--- src/rtl/counter_pkg.sv ---
// rtl/counter_pkg.sv - constants and state encoding shared by the counter core and its UART tap
package counter_pkg;

   localparam int CNT_W           = 8;
   localparam int UART_FRAME_BITS = 10;

   localparam logic [1:0] ST_IDLE  = 2'd0;
   localparam logic [1:0] ST_START = 2'd1;
   localparam logic [1:0] ST_DATA  = 2'd2;
   localparam logic [1:0] ST_STOP  = 2'd3;

   typedef enum logic [1:0] {
      IDLE  = ST_IDLE,
      START = ST_START,
      DATA  = ST_DATA,
      STOP  = ST_STOP
   } uart_state_t;

endpackage

--- src/rtl/baud_tick_gen.sv ---
// rtl/baud_tick_gen.sv - bit-period timer; tick marks the last enabled cycle of each UART bit
module baud_tick_gen #(
   parameter int CLKS_PER_BIT = 16
) (
   input  logic clk,
   input  logic rst_n,
   input  logic ena,
   input  logic clr,
   output logic tick
);

   localparam int CW = (CLKS_PER_BIT > 1) ? $clog2(CLKS_PER_BIT) : 1;
   localparam logic [CW-1:0] LAST = CW'(CLKS_PER_BIT - 1);

   logic [CW-1:0] cnt;

   always_ff @(posedge clk or negedge rst_n) begin
      if (!rst_n) begin
         cnt <= '0;
      end else if (ena) begin
         if (clr || cnt == LAST) cnt <= '0;
         else                    cnt <= cnt + 1'b1;
      end
   end

   assign tick = ena && !clr && (cnt == LAST);

endmodule

--- src/rtl/count_uart_tx.sv ---
// rtl/count_uart_tx.sv - snapshots the counter value on trig and sends it as one UART 8N1 frame
module count_uart_tx
   import counter_pkg::*;
#(
   parameter int CLKS_PER_BIT = 16,
   parameter int DATA_W       = CNT_W
) (
   input  logic              clk,
   input  logic              rst_n,
   input  logic              ena,
   input  logic [DATA_W-1:0] count_in,
   input  logic              trig,
   input  logic              clr_ovr,
   output logic              tx,
   output logic              busy,
   output logic              done,
   output logic              overrun
);

   localparam int IW = (DATA_W > 1) ? $clog2(DATA_W) : 1;
   localparam logic [IW-1:0] LAST_BIT = IW'(DATA_W - 1);

   uart_state_t       state, state_d;
   logic [DATA_W-1:0] shreg, shreg_d;
   logic [IW-1:0]     bit_idx, bit_idx_d;
   logic              tx_d, busy_d, done_d, ovr_d;
   logic              tick;
   logic              baud_clr;

   // Holding the baud counter clear while idle aligns bit periods to the capture edge.
   assign baud_clr = (state == IDLE);

   baud_tick_gen #(.CLKS_PER_BIT(CLKS_PER_BIT)) u_baud (
      .clk   (clk),
      .rst_n (rst_n),
      .ena   (ena),
      .clr   (baud_clr),
      .tick  (tick)
   );

   always_ff @(posedge clk or negedge rst_n) begin
      if (!rst_n) state <= IDLE;
      else        state <= state_d;
   end

   always_comb begin
      state_d   = state;
      shreg_d   = shreg;
      bit_idx_d = bit_idx;
      tx_d      = tx;
      busy_d    = busy;
      ovr_d     = overrun;
      // done is a strict one-cycle pulse, so it drops even when ena freezes everything else.
      done_d    = 1'b0;
      if (ena) begin
         if (trig && state != IDLE) ovr_d = 1'b1;
         else if (clr_ovr)          ovr_d = 1'b0;
         case (state)
            IDLE: begin
               if (trig) begin
                  state_d   = START;
                  shreg_d   = count_in;
                  bit_idx_d = '0;
                  tx_d      = 1'b0;
                  busy_d    = 1'b1;
               end
            end
            START: begin
               if (tick) begin
                  state_d   = DATA;
                  bit_idx_d = '0;
                  tx_d      = shreg[0];
               end
            end
            DATA: begin
               if (tick) begin
                  if (bit_idx == LAST_BIT) begin
                     state_d = STOP;
                     tx_d    = 1'b1;
                  end else begin
                     bit_idx_d = bit_idx + 1'b1;
                     shreg_d   = shreg >> 1;
                     tx_d      = shreg[1];
                  end
               end
            end
            STOP: begin
               if (tick) begin
                  state_d = IDLE;
                  busy_d  = 1'b0;
                  done_d  = 1'b1;
               end
            end
            default: state_d = IDLE;
         endcase
      end
   end

   always_ff @(posedge clk or negedge rst_n) begin
      if (!rst_n) begin
         shreg   <= '0;
         bit_idx <= '0;
         tx      <= 1'b1;
         busy    <= 1'b0;
         done    <= 1'b0;
         overrun <= 1'b0;
      end else begin
         shreg   <= shreg_d;
         bit_idx <= bit_idx_d;
         tx      <= tx_d;
         busy    <= busy_d;
         done    <= done_d;
         overrun <= ovr_d;
      end
   end

endmodule

--- config.mk ---
export PLATFORM = ihp-sg13g2
export DESIGN_NAME = count_uart_tx
export DESIGN_NICKNAME = d
export VERILOG_FILES = /design/src/rtl/counter_pkg.sv /design/src/rtl/baud_tick_gen.sv /design/src/rtl/count_uart_tx.sv
export SDC_FILE = /design/constraint.sdc
export NUM_CORES = 1
export LEC_CHECK = 0
export CAP_MARGIN = 30
export CORE_MARGIN = 22
export CORE_UTILIZATION = 50
export CTS_CLUSTER_SIZE = 8
export DETAILED_ROUTE_END_ITERATION = 12
export DONT_BUFFER_PORTS = 1
export HOLD_SLACK_MARGIN = 0.1
export PLACE_DENSITY_LB_ADDON = 0.05
export SYNTH_ARGS = -nofsm -noshare
export SYNTH_HDL_FRONTEND = slang
export SYNTH_SLANG_ARGS = --single-unit
--- constraint.sdc ---
create_clock -name clk -period 1.85 [get_ports clk]
set_input_delay 0 -clock clk [delete_from_list [all_inputs] [get_ports clk]]
set_output_delay 0 -clock clk [all_outputs]
set_load 0.02 [all_outputs]
==> qor.csv <==
metric,value,unit
status,finished clean,
Routed wire per std cell,25.7,um
dominant synthesized flop cell,dfrbpq_1,
Max Buffers Root-to-Sink,2,
Hold Fails Final Rpt,0,
Gate power share,25.3,%
Placer Congestion,0.472,
Metal4 Usage GRT,0,%
IO Pins,17,
Synth cell types,25,
DR vias,864,
DRT Metal2 WL,1980,um
Mapped Area,0.00201,mm2
largest net degree at the start of global routing,22,
CP Capture Type,flop,
Yosys Warn Count,1,
MaxCap Viol Count,0,
worst hold path type,input pin to flop,
via density per instance,6.35,
grt peak-use layer,Metal2,
Starting Density,52.8,%
Post-DP HPWL,2370,um
CTS tree,built,
crit-path max FO,8,
Total Power,1.53,mW
Area Growth Syn to Fin,13.3,%
antenna violations before repair,0,
clock power share,10.5,%
Horiz. Die Dim,107,um
switch share,25.4,%
max-fanout violation count,0,
drt drc,0,
Hold Crit Depth,3,
first-pass GRT wire length,5330,um
H-tree depth,2,
fmax,0.838,GHz
Skew-Pair Late Insertion Delay,200,ps
Initial DRT Pass Iterations,4,
Worst Path Arrival,1290,ps
Initial DRC Count,81,
Worst Tran Pin Value,250,ps
sequential area share after synthesis,51.3,%
Total GRT Usage,4.40,%
TNS Setup,0,ps
Global Route Metal2 Usage,12.0,%
Leakage,109,nW
sequential power share,64.2,%
"FF+latch count, synth",21,
Peak VDD IR,0.00515,V
worst clock skew,2.56,ps
startpoint types,flop,
Setup-failing EPs final,0,
max_slew headroom,90.0,%
Tmin final,1190,ps
routed length on Metal3,1500,um
Num Clock Sinks,21,
routed wl Metal4,24,um
# port buffers,0,
tap cells,0,
Ant. Diodes,0,
power density over the cells,672,mW/mm2
antenna-violating nets left,0,
Core Rows,16,
NetSw,389,uW
"Req. time, crit path",1940,ps
synthesized area per cell,17.9,um2
Metal3 Use GR,6.34,%
Crit Path Class,flop to flop,
Final Max Slew Viols,0,
Die ar.,0.0115,mm2
clock root buffer,buf_2,
Core ar.,0.00380,mm2
grt ovf,0,
die height,107,um
vias in the first global route,861,
Tcrit/Tclk final,64.5,%
"Clk pin slew, worst setup/hold paths",70,ps
total CTS buffers,5,
Post-Syn Nets,125,
FF-to-FF path depth,4,
RSZ-0062 raised after global routing,no,
Nets,148,
Total Wirelength,3500,um
Pint,1.14,mW
Post-CTS Resized,0,
share of cells above drive strength 1,5.88,%
synthesized instance count,112,
## synthesized netlist by cell type (2+ instances only)
cell      instances  area, um2
and2_1            3       27.2
o21ai_1          10       90.7
a22oi_1           3       32.5
buf_2             2       18.1
dfrbpq_1         21       1030
a21oi_1           5       45.4
nor3_1            4       36.3
nand4_1           2       21.8
a21o_1            3       38.1
inv_1             9       49.0
nand2_1           8       58.1
nand3_1           7       63.5
nor2b_1           3       27.2
nor2_1            6       43.5
mux2_1           16        290
## final timing paths
check	endpoint	slack [ps]	startpoint
hold reg to reg	shreg[4]	320	shreg[4]
setup / recovery	shreg[5]	660	u_baud.cnt[0]
hold / removal	shreg[2]	170	trig
setup reg to reg	shreg[5]	660	u_baud.cnt[0]
max in group asynchronous	done	1060	rst_n
min in group asynchronous	state[0]	480	rst_n
## power groups by stage
| stage | registers, mW | clock network, mW | logic [mW] |
|---|---|---|---|
| after floorplan | 0.963 | 0 | 0.328 |
| after global placement | 0.989 | 0 | 0.346 |
| after detailed placement | 0.993 | 0 | 0.357 |
| after CTS | 0.981 | 0.167 | 0.384 |
| after global routing | 1.00 | 0.180 | 0.431 |
| final | 0.981 | 0.160 | 0.387 |
## stage by stage
stage	worst slack (ps)	util, %	area (um2)	hold slack (ps)	instances
after detailed placement	662	52.1	1980	107	111
after global routing	555	59.8	2270	191	136
after global placement	722	52.1	1980	106	111
after CTS	655	58.8	2240	168	131
final	657	59.8	2270	174	136
after floorplan	808	-	2010	97.0	112
## worst max-delay path: stages (launching register included)
cell	delay, ps
dfrbpq_1	270
and4_2	240
nand3_1	120
a21oi_2	250
mux2_1	220
## area by class of cell
cell class	instances	area [um2]
Multi-Input combinational cell	78	880
Sequential cell	21	1030
Clock buffer	5	45.4
Fill cell	200	1530
Inverter	9	49.0
Timing Repair Buffer	20	254
Clock inverter	3	16.3
## cell usage in the layout (no fill, tap or decap), drive strengths merged, types with 4 or more instances in the layout
cell type	count
dfrbpq	21
mux2	16
buf	13
inv	12
dlygate4sd3	12
o21ai	10
nand2	8
nand3	7
nor2	6
a21oi	6
nor3	4
## state kept, by name, indices dropped and copies added, names as in the netlist
signal and cells:
bit_idx 3, busy 1, done 1, overrun 1
shreg 8, state 2, tx 1, u_baud.cnt 4
## kinds of logic after synthesis
kind of cell | share of synthesized area (%)
AO/OA/AOI/OAI | 11.7
buffers and inverters | 4.88
AND/OR/NAND/NOR | 16.9
XOR/XNOR | 0.723
flip-flops | 51.3
multiplexers | 14.5
## timing repair
item | in CTS | in global routing
setup buffers | 0 | 0
endpoints found under the hold margin | 42 | 0
hold buffers | 12 | 0
## routing by layer
metal   part of all wire (%)  vias up
Metal3                    43       12
Metal5                     0        -
Metal4                  0.69        0
Metal2                    56      398
Metal1                     -      454
No activity file was read; power rests on OpenSTA's default activity.
